File: config.mk
export PLATFORM = asap7
export DESIGN_NAME = mem_arbiter
export DESIGN_NICKNAME = d
export VERILOG_FILES = /design/src/rtl/cpu_types_pkg.sv /design/src/rtl/mem_arbiter.sv
export SDC_FILE = /design/constraint.sdc
export NUM_CORES = 1
export LEC_CHECK = 0
export BUFFER_PORTS_ARGS = -buffer_cell BUFx2_ASAP7_75t_R
export CORE_ASPECT_RATIO = 0.7
export CORE_UTILIZATION = 29
export CORNER = WC
export DETAILED_ROUTE_END_ITERATION = 10
export GPL_TIMING_DRIVEN = 0
export PLACE_DENSITY = 0.81
export SYNTH_ARGS = -nofsm -noshare
export SYNTH_HDL_FRONTEND = slang
export SYNTH_SLANG_ARGS = --single-unit
File: constraint.sdc
# times in ps, capacitances in fF
create_clock -name CLK -period 330 [get_ports CLK]
set_input_delay 33 -clock CLK [delete_from_list [all_inputs] [get_ports CLK]]
set_output_delay 33 -clock CLK [all_outputs]
set_load 2 [all_outputs]
File: src/rtl/cpu_types_pkg.sv
// Shared CPU types: data word, RAM handshake state, and the memory arbiter
// grant state (exported so debug views can decode it).
package cpu_types_pkg;

  localparam int unsigned WORD_W = 32;

  typedef logic [WORD_W-1:0] word_t;

  typedef enum logic [1:0] {
    FREE   = 2'd0,
    BUSY   = 2'd1,
    ACCESS = 2'd2,
    ERROR  = 2'd3
  } ramstate_t;

  typedef enum logic [1:0] {
    IDLE = 2'd0,
    IGNT = 2'd1,
    DGNT = 2'd2
  } arb_state_t;

endpackage

File: src/rtl/mem_arbiter.sv
// mem_arbiter: shares the single RAM port between instruction fetch and data
// access. Data has priority; one requester is granted at a time, with an IDLE
// cycle between grants.
//
// Ports:
//   CLK, RST                      clock, synchronous active-high reset
//   iREN, iaddr -> iwait, iload   instruction read request / response
//   dREN, dWEN, daddr, dstore     data request
//   dwait, dload                  data response
//   ramREN, ramWEN, ramaddr,      RAM request (zero when nothing granted)
//   ramstore
//   ramload, ramstate             RAM response
//   merr                          pulse when a granted access ends in ERROR
//
// Build option: define MEM_ARB_FAIR_EN to bound instruction starvation. After
// DSTREAK_MAX consecutive data completions with iREN waiting, the next grant
// goes to the instruction side.
module mem_arbiter
  import cpu_types_pkg::*;
#(
  parameter int unsigned DSTREAK_MAX = 4
) (
  input  logic      CLK,
  input  logic      RST,
  input  logic      iREN,
  input  word_t     iaddr,
  output logic      iwait,
  output word_t     iload,
  input  logic      dREN,
  input  logic      dWEN,
  input  word_t     daddr,
  input  word_t     dstore,
  output logic      dwait,
  output word_t     dload,
  output logic      ramREN,
  output logic      ramWEN,
  output word_t     ramaddr,
  output word_t     ramstore,
  input  word_t     ramload,
  input  ramstate_t ramstate,
  output logic      merr
);

  arb_state_t state_q, state_d;

  logic dreq;
  logic done;
  logic fair_force;

  assign dreq = dREN | dWEN;
  assign done = (ramstate == ACCESS) || (ramstate == ERROR);

  // Grant state register
  always_ff @(posedge CLK) begin
    if (RST) begin
      state_q <= IDLE;
    end else begin
      state_q <= state_d;
    end
  end

`ifdef MEM_ARB_FAIR_EN
  localparam int unsigned STREAK_W = 4;

  logic [STREAK_W-1:0] dstreak_q, dstreak_d;

  // Consecutive data completions seen while an instruction fetch waits
  always_comb begin
    dstreak_d = dstreak_q;
    if ((state_q == DGNT) && dreq && done) begin
      if (!iREN) begin
        dstreak_d = '0;
      end else if (dstreak_q != {STREAK_W{1'b1}}) begin
        dstreak_d = dstreak_q + STREAK_W'(1);
      end
    end else if ((state_q == IGNT) && iREN && done) begin
      dstreak_d = '0;
    end
  end

  always_ff @(posedge CLK) begin
    if (RST) begin
      dstreak_q <= '0;
    end else begin
      dstreak_q <= dstreak_d;
    end
  end

  assign fair_force = iREN && (dstreak_q == STREAK_W'(DSTREAK_MAX));
`else
  logic [3:0] dstreak_max_unused;

  assign dstreak_max_unused = 4'(DSTREAK_MAX);
  assign fair_force         = 1'b0;
`endif

  // Next-state, RAM request steering and response routing
  always_comb begin
    state_d  = state_q;
    ramREN   = 1'b0;
    ramWEN   = 1'b0;
    ramaddr  = '0;
    ramstore = '0;
    iload    = '0;
    dload    = '0;
    merr     = 1'b0;
    iwait    = iREN;
    dwait    = dreq;

    unique case (state_q)
      IDLE: begin
        if (fair_force) begin
          state_d = IGNT;
        end else if (dreq) begin
          state_d = DGNT;
        end else if (iREN) begin
          state_d = IGNT;
        end
      end

      DGNT: begin
        ramaddr  = daddr;
        ramstore = dstore;
        // A write wins when both enables are raised
        ramWEN   = dWEN;
        ramREN   = dREN & ~dWEN;
        dload    = ramload;
        if (!dreq) begin
          state_d = IDLE;
        end else if (done) begin
          dwait   = 1'b0;
          merr    = (ramstate == ERROR);
          state_d = IDLE;
        end
      end

      IGNT: begin
        ramaddr = iaddr;
        ramREN  = 1'b1;
        iload   = ramload;
        if (!iREN) begin
          state_d = IDLE;
        end else if (done) begin
          iwait   = 1'b0;
          merr    = (ramstate == ERROR);
          state_d = IDLE;
        end
      end

      default: state_d = IDLE;
    endcase
  end

endmodule

# Yosys cells after proc, flatten, opt, wreduce, memory -nomap -nowiden
# Cells that the tools add are included.
dict set report totals {
  wordCells 32
  regBits 2
}
dict set report op_classes {
  reduce_logical 2
  bitwise 3
  n_eq_ne 5
  mux 21
}
# operator count
set ops {}
lappend ops {{$mux 32} 3}
lappend ops {{$pmux 32 s2} 1}
lappend ops {{$mux 2} 5}
lappend ops {{$mux 1} 9}
lappend ops {{$eq 2x2->1 const B} 3}
lappend ops {{$pmux 2 s3} 1}
lappend ops {{$pmux 1 s2} 2}
lappend ops {{$ne 3x3->1 const B} 1}
lappend ops {{$eq 2x1->1 const B} 1}
lappend ops {{$logic_not 2->1} 1}
lappend ops {{$and 1x1->1} 1}
lappend ops {{$logic_or 1x1->1} 1}
lappend ops {{$not 1->1} 1}
lappend ops {{$or 1x1->1} 1}

# Logic depth before layout (Yosys ltp)
# Gate-level depths: netlist of run 1.
dict set report logic_depth {
  word_depth 5
  mapped_depth 5
  mapped_depth_nobuf 3
}

# Worst setup path after synthesis of run 1
# OpenSTA, ideal clock, no wires.
dict set report synth_timing {
  kind {flip-flop to output port}
  startpoint {register state_q[0]}
  endpoint {output ramaddr[10]}
  setup_slack_ps 27.5
  n_path_buf 1
  t_required_ps 297.0
  path_stages_with_launch 5
  arrival_time_ps 269.5
  cell_sequence {DFFHQNx1 INVx3 AND2x4 BUFx2 AO22x2}
}
dict set report synth_between {
  elab_chain_len 2
}
# item line
set synth_lines {}
lappend synth_lines {{start, declared} mem_arbiter.sv:44} ;# arb_state_t state_q, state_d;
lappend synth_lines {{start signal, assigned} mem_arbiter.sv:58} ;# state_q <= state_d;
lappend synth_lines {{$eq 2x1->1 or $eq 2x2->1 (tied branches)} mem_arbiter.sv:110} ;# unique case (state_q)
lappend synth_lines {{$pmux 32 s2 (*)} mem_arbiter.sv:110}
lappend synth_lines {{end, declared} mem_arbiter.sv:37} ;# output word_t ramaddr,
# Every way passes the cells marked *; elsewhere a longest branch is shown, timed or not.

# Worst setup path after layout of run 1
dict set report layout_timing {
  startpoint {register state_q[0]}
  endpoint {output ramaddr[14]}
}
# The elaborated chain is that of the path after synthesis.

==> results of run 1 <==
-- repair_timing --
item / CTS / global route
setup buffers: 8 / 2
gates resized for setup: 127 / 19
setup endpoints to repair: 131 / 128
gates cloned: 0 / 2
pin swaps: 3 / 2
-- through the flow --
step	instance area (um2)	hold slack [ps]
5_1_grt	44.73	12.74
6_report	44.73	13.31
4_1_cts	43.70	13.38
3_5_place_dp	38.94	65.04
2_1_floorplan	18.08	27.09
3_3_place_gp	38.94	65.15
-- per-layer routing --
metal,routed length [um],part of all wire,up-vias,GRT usage
M7,0,0,-,0
M6,0,0,0,0
M5,130,0.12,0,0.07890
M4,165,0.15,159,0.07034
M3,440,0.39,370,0.2187
M2,386,0.34,1563,0.2691
M1,-,-,1238,-
-- layout by cell type (no fill, tap or decap) --
| master | Yosys | final |
|---|---|---|
| AO22x2 | 29 | 29 |
| INVx1 | 3 | 3 |
| AO21x1 | 2 | 2 |
| INVx3 | 1 | 1 |
| BUFx4f | 4 | 2 |
| BUFx2 | 16 | 221 |
| BUFx6f | 3 | 38 |
| AND2x2 | 1 | 1 |
| AND3x1 | 98 | 98 |
| AND2x4 | 2 | 2 |
| AO22x1 | 3 | 3 |
| NOR2x1 | 2 | 2 |
| OA211x2 | 2 | 2 |
| BUFx12f | 0 | 10 |
| AOI21x1 | 3 | 3 |
| INVx4 | 1 | 1 |
| DFFHQNx1 | 2 | 1 |
| AND4x1 | 1 | 1 |
| DFFHQNx2 | 0 | 1 |
| OR3x1 | 1 | 1 |
| BUFx3 | 5 | 37 |
-- final cells by class --
class                      count  area [um2]  area share
sequential                     2      0.5978     0.01336
buffer                        26       4.374     0.09778
tap                           48       1.400     0.03129
multi-input combinational    144       14.70      0.3286
clock buffer                   3      0.2187    0.004889
inverter                       5      0.2916    0.006519
timing repair buffer         279       23.15      0.5176
-- cells by family after synthesis --
kind of cell           synth area share
and+or+nand+nor                  0.5153
AOI/OAI and AO/OA                0.2976
buffers and inverters            0.1548
DFF                             0.03226
-- power by group through the flow --
stage                     clock network, mW  registers, mW  logic (mW)
after floorplan                           0        0.00644      0.0466
after global placement                    0        0.00647      0.0935
after detailed placement                  0        0.00647      0.0941
after CTS                            0.0103        0.00638       0.109
after global routing                 0.0109        0.00639       0.116
final                                0.0103        0.00638       0.112
-- worst paths after layout --
kind	start	to	slack, ps	depth (start not counted)
min reg2reg	state_q[1]$_SDFFE_PP0P_	state_q[1]$_SDFFE_PP0P_	156	4
min	ramstate[1]	state_q[1]$_SDFFE_PP0P_	13	2
max	state_q[0]$_SDFFE_PP0P_	ramaddr[14]	-37	5
max reg2reg	state_q[0]$_SDFFE_PP0P_	state_q[1]$_SDFFE_PP0P_	47	5
==> summary.log, run 1 <==
[setup_path] ordered list of cells on the worst path INVx3 > AND2x4 > BUFx6f > AO22x2 > BUFx6f
[clock_tree] clock transition at the registers of the reported paths 12 ps
[power_and_ir_drop] Leakage Power 848.5 nW
[placement] detailed placement HPWL 925.3 um
[grt] GRT Total Usage 0.1291
[final_layout] Layout Area Growth over Synthesis 147.4%
[power_and_ir_drop] worst-case vdd ir drop 1.003 mV
[grt] global-route wire length before repair 1648 um
[synthesis] most common flop cell mapped by yosys DFFHQNx1
[detailed_routing] ANT nets after route 0
[detailed_routing] count of TritonRoute iterations in the first routing pass 4
[power_and_ir_drop] Final Power 128.7 uW
[synthesis] Netlist cell types 19
[final_layout] fraction of layout cells with a size suffix above 1 0.7516
[clock_tree] number of buffers inserted during clock tree synthesis 3
[synthesis] proportion of synthesized chip area in sequential cells 0.03226
[final_layout] Layout Utilization 0.7347
[sta] Final Slew Violations 0
[final_layout] filler cell count in the final layout 347
[setup_path] delay of the slowest cell on the worst path 114 ps
[min_path] Hold/Removal Path Class primary input to flop
[grt] aggregate global routing overflow 0
[floorplan] Horiz. Die Dim 11.44 um
[synthesis] gate count of the mapped netlist 179
[power_and_ir_drop] power per cell area 2878 nW/um2
[clock_tree] depth of the CTS H-tree 1
[detailed_routing] via total after detailed routing 3330
[clock_tree] number of hold buffers added after cts 0
[synthesis] Post-Syn Nets 314
[power_and_ir_drop] cell internal power dissipation 78.84 uW
[power_and_ir_drop] share of total power in sequential cells 0.050
[outcome] violations in the final reports negative setup slack
[floorplan] number of rows in the core area 24
[sta] setup repair after global routing missed its margin true
[placement] Setup Slack @ Placement -26.49 ps
[setup_path] Critical Path Fanout Max 10
[grt] via count of the first global-routing pass 3082
[sta] slew at the pin with the worst max-slew slack 65.87 ps
[synthesis] top post-synthesis cells by count AND3x1, AO22x2, BUFx2, BUFx3, BUFx4f
[setup_path] crit end category primary output
[setup_path] CP dominant cell by count BUFx6f
[grt] largest net degree at the start of global routing 11
[floorplan] standard cell core area 60.89 um2
[sta] skew final 1.624 ps
[floorplan] die extent in y 8.606 um
[synthesis] Syn Area/Cell 0.1010 um2
[sta] post-layout minimum cycle time 367.1 ps
[sta] Period Utilization, post-route 1.113
[detailed_routing] routed length per placed instance 2.215 um
[synthesis] count of yosys warnings during synthesis 1
[power_and_ir_drop] switching power 49.06 uW
[synthesis] synthesis-stage register bit count 2
[setup_path] CP arrival 334 ps
[outcome] result of the run finished with violations
[synthesis] cell type with the highest aggregate area in the netlist AND3x1
[detailed_routing] DRC violation count after routing 0
[final_layout] Antenna Diode Count 0
[clock_tree] clock tree root driver cell BUFx2
[power_and_ir_drop] clock share of power 0.080
[sta] Setup WS post-layout -37.13 ps
[synthesis] most repeated cell in the gate-level netlist after synthesis AND3x1
[final_layout] final standard cell count with taps included and fillers excluded 507
[floorplan] starting density of the core 0.2969
[floorplan] Die ar. 98.43 um2
[synthesis] post-synthesis instance area 18.08 um2
[clock_tree] clock network latency to the later pin of the worst-skew pair 48 ps
[setup_path] family with the most delay on the worst path flip-flops
[placement] number of buffer cells added on primary ports 267
[final_layout] top flop regs state_q x2
[setup_path] Required @ worst endpoint 297 ps
[final_layout] largest register by flop count state_q
[clock_tree] CTS Sinks 2
[power_and_ir_drop] Comb pwr share 0.871
[sta] Worst slew margin 0.7941
[floorplan] number of ports placed on the die boundary 268
[detailed_routing] routed vias/inst 6.568
[final_layout] flip-flop count of the largest register, all copies and words added 2
[job] maximum capacitance violations 0
[final_layout] Total Nets Final 596
[synthesis] top-area cell type share of the netlist area 0.4742
[clock_tree] maximum clock path buffer count 2
[setup_path] Critical Path Source Type flop
[sta] number of setup violations in the final report 126
[detailed_routing] DRT iter0 DRCs 58
[setup_path] cell with the largest stage delay on the worst path DFFHQNx2
[placement] placer's final routability congestion estimate 0.6085
[synthesis] leading post-synthesis cells by cell area AND3x1, AO22x2, BUFx2
[clock_tree] TritonCTS clock tree done
[sta] final hold viol count 0
[synthesis] FFs w/ async S/R, synth 0
[setup_path] critical path class flop to primary output
[placement] DP Cell Count 494
[power_and_ir_drop] net switching fraction of the power 0.3810
[detailed_routing] WL final 1123 um
[sta] Max Clock Freq 2724 MHz
[sta] post-route setup TNS -3121 ps
[setup_path] Critical path buffers and inverters 3
Power figures use the tool's default switching activity.
==> run 2, diff against run 1 <==
--- a/config.mk
+++ b/config.mk
@@ -5,13 +5,14 @@
 export SDC_FILE = /design/constraint.sdc
 export NUM_CORES = 1
 export LEC_CHECK = 0
-export BUFFER_PORTS_ARGS = -buffer_cell BUFx2_ASAP7_75t_R
+export BUFFER_PORTS_ARGS = -buffer_cell BUFx4_ASAP7_75t_R
 export CORE_ASPECT_RATIO = 0.7
 export CORE_UTILIZATION = 29
 export CORNER = WC
 export DETAILED_ROUTE_END_ITERATION = 10
 export GPL_TIMING_DRIVEN = 0
 export PLACE_DENSITY = 0.81
+export RECOVER_POWER = 25
 export SYNTH_ARGS = -nofsm -noshare
 export SYNTH_HDL_FRONTEND = slang
 export SYNTH_SLANG_ARGS = --single-unit
==> summary.log, run 2 (same netlist as run 1, synthesis figures left out) <==
[grt] aggregate global routing overflow 0 [unchanged]
[final_layout] most common cell after layout, fill and taps aside BUFx4 [was BUFx2]
[setup_path] Crit Reg-Reg Startpoint state_q[0]$_SDFFE_PP0P_ [unchanged]
[floorplan] number of ports placed on the die boundary 268 [unchanged]
[placement] placer's final routability congestion estimate 0.6197 [was 0.6085]
[final_layout] largest register by flop count state_q [unchanged]
[detailed_routing] routed length per placed instance 2.956 um [was 2.215 um]
[grt] largest net degree at the start of global routing 11 [unchanged]
[detailed_routing] DRC violation count after routing 0 [unchanged]
[clock_tree] clock transition at the registers of the reported paths 11 ps [was 12 ps]
[clock_tree] TritonCTS clock tree done [unchanged]
[power_and_ir_drop] worst-case vdd ir drop 1.086 mV [was 1.003 mV]
[final_layout] Layout Area Growth over Synthesis 213.4% [was 147.4%]
[outcome] result of the run finished with violations [unchanged]
[setup_path] Critical Path Fanout Max 8 [was 10]
[grt] global-route wire length before repair 1969 um [was 1648 um]
[clock_tree] clock network latency to the later pin of the worst-skew pair 48 ps [about the same]
[floorplan] Die ar. 98.43 um2 [unchanged]
[setup_path] FF-to-FF path depth 5 [unchanged]
[sta] final hold viol count 0 [unchanged]
[floorplan] standard cell core area 60.89 um2 [unchanged]
[placement] placement-stage cell area 46.73 um2 [was 38.94 um2]
[min_path] Hold/Removal Path Class primary input to flop [unchanged]
[grt] GRT Total Usage 0.1587 [was 0.1291]
[setup_path] CP arrival 346 ps [was 334 ps]
[setup_path] timing startpoint of the critical path state_q[0]$_SDFFE_PP0P_ [unchanged]
[floorplan] die extent in y 8.606 um [unchanged]
[final_layout] top flop regs state_q x2 [unchanged]
[placement] number of buffer cells added on primary ports 267 [unchanged]
[setup_path] setup slack of the worst register-to-register path 19 ps [was 47 ps]
[clock_tree] number of buffers inserted during clock tree synthesis 3 [unchanged]
[detailed_routing] WL final 1552 um [was 1123 um]
[setup_path] crit end category primary output [unchanged]
[clock_tree] depth of the CTS H-tree 1 [unchanged]
[final_layout] filler cell count in the final layout 165 [was 347]
[sta] Worst slew margin 0.7686 [was 0.7941]
[sta] Final Slew Violations 0 [unchanged]
[setup_path] Critical Path Source Type flop [unchanged]
[sta] post-route setup TNS -4994 ps [was -3121 ps]
[sta] Setup WS post-layout -48.64 ps [was -37.13 ps]
[final_layout] Final Cell Area 56.66 um2 [was 44.73 um2]
[sta] setup repair after global routing missed its margin true [unchanged]
[detailed_routing] ANT nets after route 0 [unchanged]
[clock_tree] maximum clock path buffer count 2 [unchanged]
[setup_path] critical path class flop to primary output [unchanged]
[clock_tree] clock tree root driver cell BUFx2 [unchanged]
[final_layout] flip-flop count of the largest register, all copies and words added 2 [unchanged]
[final_layout] area of the multi-input gates 15.09 um2 [was 14.70 um2]
[final_layout] Layout Utilization 0.9306 [was 0.7347]
[job] maximum capacitance violations 0 [unchanged]
[final_layout] Total Nets Final 614 [was 596]
[final_layout] sequential cell area in the final layout 0.5978 um2 [unchanged]
[power_and_ir_drop] Leakage Power 1252 nW [was 848.5 nW]
[placement] detailed placement HPWL 984.3 um [was 925.3 um]
[power_and_ir_drop] Final Power 169.2 uW [was 128.7 uW]
[sta] slew at the pin with the worst max-slew slack 74.03 ps [was 65.87 ps]
[sta] Max Clock Freq 2641 MHz [was 2724 MHz]
[final_layout] fraction of layout cells with a size suffix above 1 0.7736 [was 0.7516]
[clock_tree] CTS Sinks 2 [unchanged]
[detailed_routing] count of TritonRoute iterations in the first routing pass 4 [unchanged]
[outcome] violations in the final reports negative setup slack [unchanged]
[placement] Setup Slack @ Placement -36.75 ps [was -26.49 ps]
[sta] post-layout minimum cycle time 378.6 ps [was 367.1 ps]
[final_layout] highest-count cells in the layout ignoring fill and taps BUFx4, BUFx6f, AND3x1 [was BUFx2, AND3x1, BUFx6f]
[detailed_routing] routed vias/inst 7.278 [was 6.568]
[power_and_ir_drop] power per cell area 2986 nW/um2 [was 2878 nW/um2]
[setup_path] RR Endpoint state_q[0]$_SDFFE_PP0P_ [was state_q[1]$_SDFFE_PP0P_]
[sta] skew final 1.270 ps [was 1.624 ps]
[sta] number of setup violations in the final report 133 [was 126]
[floorplan] starting density of the core 0.2969 [unchanged]
[setup_path] end point of the critical path ramaddr[22] [was ramaddr[14]]
[final_layout] Antenna Diode Count 0 [unchanged]
[detailed_routing] via total after detailed routing 3821 [was 3330]
[setup_path] Required @ worst endpoint 297 ps [about the same]
[detailed_routing] DRT iter0 DRCs 50 [was 58]
[sta] Period Utilization, post-route 1.147 [was 1.113]
[grt] via count of the first global-routing pass 3476 [was 3082]
[floorplan] Horiz. Die Dim 11.44 um [unchanged]
[min_path] hold path startpoint ramstate[1] [unchanged]
[floorplan] number of rows in the core area 24 [unchanged]
[run 2: cell count changes in the layout (fill, tap and decap cells not counted), moves of 3 or more]
cell,before,now
AO22x2,29,32
BUFx4f,2,10
AND3x1,98,95
BUFx12f,10,13
AND3x4,0,3
BUFx2,221,12
AO22x1,3,0
BUFx6f,38,96
BUFx3,37,7
BUFx4,0,188
[run 2: what timing repair did]
action,4_1_cts,5_1_grt
cloned,9,2
setup buffers,15,7
pin swaps,13,12
endpoints found under the hold margin,0,0
resized for setup,222,42
hold buffers,0,0
endpoints found under the setup margin,131,133
[run 2: where the power goes]
group / switching (mW) / internal, mW
logic: 0.0537 / 0.0975
registers: 0.000335 / 0.00609
clock network: 0.00322 / 0.00706
[run 2: final cells by class]
cell class	instances	area share
flip-flops and latches	2	0.01055
repair buffers	298	0.6171
inverters	5	0.005661
plain buffers	25	0.07180
well taps	48	0.02470
multi-input cells	144	0.2663
clock buffers	3	0.003860
[run 2: critical path: stages, from the launching register on]
cell      delay, ps
DFFHQNx2        118
INVx3            31
AND2x4           49
BUFx6f           35
AO22x2           35
BUFx6f           26
[run 2: worst min-delay path by stage]
stage | endpoint | slack, ps | cells past startpoint
6_report | state_q[1]$_SDFFE_PP0P_ | 17 | 2
4_1_cts | state_q[1]$_SDFFE_PP0P_ | 16 | 2
3_3_place_gp | state_q[1]$_SDFFE_PP0P_ | 67 | 2
2_1_floorplan | state_q[1]$_SDFFE_PP0P_ | 27 | 1
3_5_place_dp | state_q[1]$_SDFFE_PP0P_ | 67 | 2
5_1_grt | state_q[1]$_SDFFE_PP0P_ | 16 | 2
[run 2: routing by layer]
| metal | global-route usage | wire length [um] |
|---|---|---|
| M5 | 0.09916 | 172 |
| M7 | 0 | 0 |
| M2 | 0.2984 | 460 |
| M4 | 0.09928 | 250 |
| M3 | 0.2857 | 669 |
| M6 | 0 | 0 |
[run 2: metrics by stage]
stage / cells / hold WS (ps)
floorplan: 179 / 27.09
global route: 525 / 16.05
detailed placement: 494 / 67.43
finish: 525 / 17.20
global placement: 494 / 66.74
CTS: 520 / 15.86
==> run 3, diff against run 2 <==
--- a/config.mk
+++ b/config.mk
@@ -5,13 +5,15 @@
 export SDC_FILE = /design/constraint.sdc
 export NUM_CORES = 1
 export LEC_CHECK = 0
+export ABC_AREA = 1
 export BUFFER_PORTS_ARGS = -buffer_cell BUFx4_ASAP7_75t_R
 export CORE_ASPECT_RATIO = 0.7
 export CORE_UTILIZATION = 29
 export CORNER = WC
 export DETAILED_ROUTE_END_ITERATION = 10
 export GPL_TIMING_DRIVEN = 0
-export PLACE_DENSITY = 0.81
+export HOLD_SLACK_MARGIN = 10.0
+export PLACE_DENSITY = 0.74
 export RECOVER_POWER = 25
 export SYNTH_ARGS = -nofsm -noshare
 export SYNTH_HDL_FRONTEND = slang
==> constraint.sdc (replaced) <==
# times in ps, capacitances in fF
create_clock -name CLK -period 410 [get_ports CLK]
set_input_delay 41 -clock CLK [delete_from_list [all_inputs] [get_ports CLK]]
set_output_delay 41 -clock CLK [all_outputs]
set_load 2 [all_outputs]
==> summary.log, run 3 <==
[power_and_ir_drop] Comb pwr share 0.886 [was 0.901]
[power_and_ir_drop] switching power 43.69 uW [was 57.21 uW]
[clock_tree] depth of the CTS H-tree 1 [unchanged]
[synthesis] synthesis-stage register bit count 2 [unchanged]
[sta] Period Utilization, post-route 0.9737
[job] maximum capacitance violations 0 [unchanged]
[final_layout] most common cell after layout, fill and taps aside BUFx4 [unchanged]
[sta] Final Slew Violations 0 [unchanged]
[floorplan] standard cell core area 73.16 um2 [was 60.89 um2]
[final_layout] area of the multi-input gates 15.12 um2 [was 15.09 um2]
[setup_path] family with the most delay on the worst path buffers and inverters [was flip-flops]
[sta] post-layout minimum cycle time 399.2 ps
[clock_tree] maximum clock path buffer count 2 [unchanged]
[synthesis] cell type with the highest aggregate area in the netlist AND3x1 [unchanged]
[grt] global-route wire length before repair 1668 um [was 1969 um]
[sta] Max Clock Freq 2505 MHz
[sta] slew at the pin with the worst max-slew slack 69.92 ps [was 74.03 ps]
[detailed_routing] routed vias/inst 5.911 [was 7.278]
[setup_path] crit end category primary output [unchanged]
[power_and_ir_drop] worst-case vdd ir drop 0.8829 mV [was 1.086 mV]
[setup_path] critical path class flop to primary output [unchanged]
[grt] GRT Total Usage 0.1112 [was 0.1587]
[floorplan] Die ar. 116.5 um2 [was 98.43 um2]
[synthesis] Post-Syn Nets 383 [was 314]
[power_and_ir_drop] net switching fraction of the power 0.3718 [was 0.3382]
[sta] final hold slack 41.37 ps [was 17.20 ps]
[power_and_ir_drop] share of total power in sequential cells 0.043 [was 0.038]
[clock_tree] number of buffers inserted during clock tree synthesis 3 [unchanged]
[clock_tree] clock network latency to the later pin of the worst-skew pair 48 ps [about the same]
[synthesis] Syn Area/Cell 0.08995 um2 [was 0.1010 um2]
[grt] via count of the first global-routing pass 3308 [was 3476]
[final_layout] flip-flop count of the largest register, all copies and words added 2 [unchanged]
[floorplan] number of rows in the core area 26 [was 24]
[power_and_ir_drop] cell internal power dissipation 72.85 uW [was 110.7 uW]
[detailed_routing] DRC violation count after routing 0 [unchanged]
[clock_tree] number of hold buffers added after cts 0 [unchanged]
[outcome] result of the run complete, no violations [was finished with violations]
[synthesis] FFs w/ async S/R, synth 0 [unchanged]
[placement] number of buffer cells added on primary ports 267 [unchanged]
[setup_path] CP arrival 358 ps [was 346 ps]
[sta] setup repair after global routing missed its margin true [unchanged]
[setup_path] CP dominant cell by count BUFx12f [was BUFx6f]
[synthesis] count of yosys warnings during synthesis 1 [unchanged]
[synthesis] leading post-synthesis cells by cell area AND3x1, OAI22x1, INVx1 [was AND3x1, AO22x2, BUFx2]
[final_layout] filler cell count in the final layout 431 [was 165]
[final_layout] sequential cell area in the final layout 0.5832 um2 [was 0.5978 um2]
[detailed_routing] routed length per placed instance 1.968 um [was 2.956 um]
[power_and_ir_drop] Leakage Power 970.2 nW [was 1252 nW]
[synthesis] top-area cell type share of the netlist area 0.3843 [was 0.4742]
[clock_tree] clock tree root driver cell BUFx2 [unchanged]
[sta] final hold viol count 0 [unchanged]
[floorplan] number of ports placed on the die boundary 268 [unchanged]
[synthesis] compound-gate portion of the synthesized area 0.2340 [was 0.2976]
[synthesis] most repeated cell in the gate-level netlist after synthesis AND3x1 [unchanged]
[final_layout] highest-count cells in the layout ignoring fill and taps BUFx4, AND3x1, INVx1 [was BUFx4, BUFx6f, AND3x1]
[min_path] Hold/Removal Path Class primary input to flop [unchanged]
[setup_path] Critical Path Source Type flop [unchanged]
[final_layout] Layout Utilization 0.7025 [was 0.9306]
[setup_path] Critical path buffers and inverters 4 [was 3]
[grt] aggregate global routing overflow 0 [unchanged]
[sta] skew final 1.800 ps [was 1.270 ps]
[synthesis] post-synthesis share of cell area spent on and, or, nand and nor gates 0.4438 [was 0.5153]
[sta] number of setup violations in the final report 0 [was 133]
[floorplan] starting density of the core 0.3049 [was 0.2969]
[power_and_ir_drop] clock share of power 0.070 [was 0.061]
[synthesis] arithmetic-cell share of the synthesized area counting full adders, half adders and majority gates 0 [unchanged]
[synthesis] proportion of synthesized chip area in sequential cells 0.02614 [was 0.03226]
[final_layout] Layout Area Growth over Synthesis 130.4% [was 213.4%]
[setup_path] cell with the largest stage delay on the worst path DFFHQNx1 [was DFFHQNx2]
[placement] placement-stage cell area 51.07 um2 [was 46.73 um2]
[detailed_routing] via total after detailed routing 3375 [was 3821]
[setup_path] delay of the slowest cell on the worst path 93 ps [was 118 ps]
[setup_path] setup slack of the worst register-to-register path 159 ps [was 19 ps]
[sta] Worst slew margin 0.7815 [was 0.7686]
[clock_tree] CTS Sinks 2 [unchanged]
[final_layout] Final Cell Area 51.39 um2 [was 56.66 um2]
[synthesis] dominant combinational cell family by area after synthesis simple AND/OR/NAND/NOR gates [unchanged]
[placement] detailed placement HPWL 1014 um [was 984.3 um]
[synthesis] post-synthesis instance area 22.31 um2 [was 18.08 um2]
[detailed_routing] ANT nets after route 0 [unchanged]
[final_layout] top flop regs state_q x2 [unchanged]
[power_and_ir_drop] power per cell area 2286 nW/um2 [was 2986 nW/um2]
[setup_path] Critical Path Fanout Max 10 [was 8]
[detailed_routing] count of TritonRoute iterations in the first routing pass 3 [was 4]
[synthesis] most common flop cell mapped by yosys DFFHQNx1 [unchanged]
[final_layout] fraction of layout cells with a size suffix above 1 0.5877 [was 0.7736]
[detailed_routing] WL final 1124 um [was 1552 um]
[synthesis] gate count of the mapped netlist 248 [was 179]
[detailed_routing] DRT iter0 DRCs 33 [was 50]
[grt] largest net degree at the start of global routing 11 [unchanged]
[floorplan] Horiz. Die Dim 12.48 um [was 11.44 um]
[synthesis] Netlist cell types 16 [was 19]
[synthesis] xor/xnor share of the synthesized area 0 [unchanged]
[floorplan] die extent in y 9.337 um [was 8.606 um]
[setup_path] Required @ worst endpoint 369 ps [was 297 ps]
[clock_tree] TritonCTS clock tree done [unchanged]
[synthesis] top post-synthesis cells by count AND3x1, INVx1, OAI22x1, BUFx2, BUFx6f [was AND3x1, AO22x2, BUFx2, BUFx3, BUFx4f]
[final_layout] largest register by flop count state_q [unchanged]
[clock_tree] clock transition at the registers of the reported paths 12 ps [was 11 ps]
[placement] placer's final routability congestion estimate 0.5793 [was 0.6197]
[setup_path] ordered list of cells on the worst path INVx2 > BUFx12f > NAND2x2 > BUFx12f > OAI22x1 > BUFx4 [was INVx3 > AND2x4 > BUFx6f > AO22x2 > BUFx6f]
[final_layout] Antenna Diode Count 0 [unchanged]
[final_layout] Total Nets Final 656 [was 614]
[run 3: cell families (layout without fill, tap and decap cells)]
logic type / Yosys count / in the layout
AO/OA/AOI/OAI: 37 / 37
buffers and inverters: 99 / 370
flip-flops: 2 / 2
AND/OR/NAND/NOR: 110 / 110
[run 3: per-layer routing]
| layer | GRT usage | wire length [um] | up-vias |
|---|---|---|---|
| M2 | 0.2210 | 353 | 1556 |
| M1 | - | - | 1357 |
| M7 | 0 | 0 | - |
| M3 | 0.1892 | 437 | 324 |
| M6 | 0 | 0 | 0 |
| M5 | 0.06659 | 120 | 0 |
| M4 | 0.07453 | 213 | 138 |
[run 3: worst min-delay path: stages]
cell and delay [ps]:
BUFx4 29, NOR2x1 14, AND3x1 22
[run 3: per-stage QoR]
stage / setup TNS, ps / setup WS [ps] / std cells / power [mW]
2_1_floorplan: 0 / 107.1 / 248 / 0.05082
3_3_place_gp: 0 / 51.71 / 567 / 0.1088
3_5_place_dp: 0 / 50.73 / 567 / 0.1096
4_1_cts: 0 / 8.023 / 571 / 0.1182
5_1_grt: -1.303 / -1.303 / 571 / 0.1218
6_report: 0 / 10.78 / 571 / 0.1175
[run 3: power by group through the flow]
stage          sequential (mW)  combinational (mW)  clock [mW]
4_1_cts                0.00508               0.105     0.00837
3_3_place_gp           0.00515               0.104           0
6_report               0.00508               0.104     0.00827
2_1_floorplan          0.00514              0.0457           0
3_5_place_dp           0.00516               0.104           0
5_1_grt                0.00509               0.108     0.00869
[run 3: repair_timing]
action,4_1_cts,5_1_grt
resized for setup,0,1
setup buffers,1,0
pin swaps,1,1
endpoints found under the setup margin,25,24
[run 3: cell type report]
type	count	area share
sequential	2	0.01135
clock buffer	3	0.004255
multi-input combinational	147	0.2942
inverter	71	0.06156
timing repair buffer	268	0.5319
buffer	28	0.06723
tap	52	0.02950
[run 3: final timing paths]
path / cells after the start / from / endpoint
worst min-delay path: 3 / RST / state_q[1]$_SDFFE_PP0P_
worst min register to register: 3 / state_q[1]$_SDFFE_PP0P_ / state_q[0]$_SDFFE_PP0P_
worst max register to register: 5 / state_q[1]$_SDFFE_PP0P_ / state_q[1]$_SDFFE_PP0P_
worst max-delay path: 6 / state_q[0]$_SDFFE_PP0P_ / ramaddr[2]
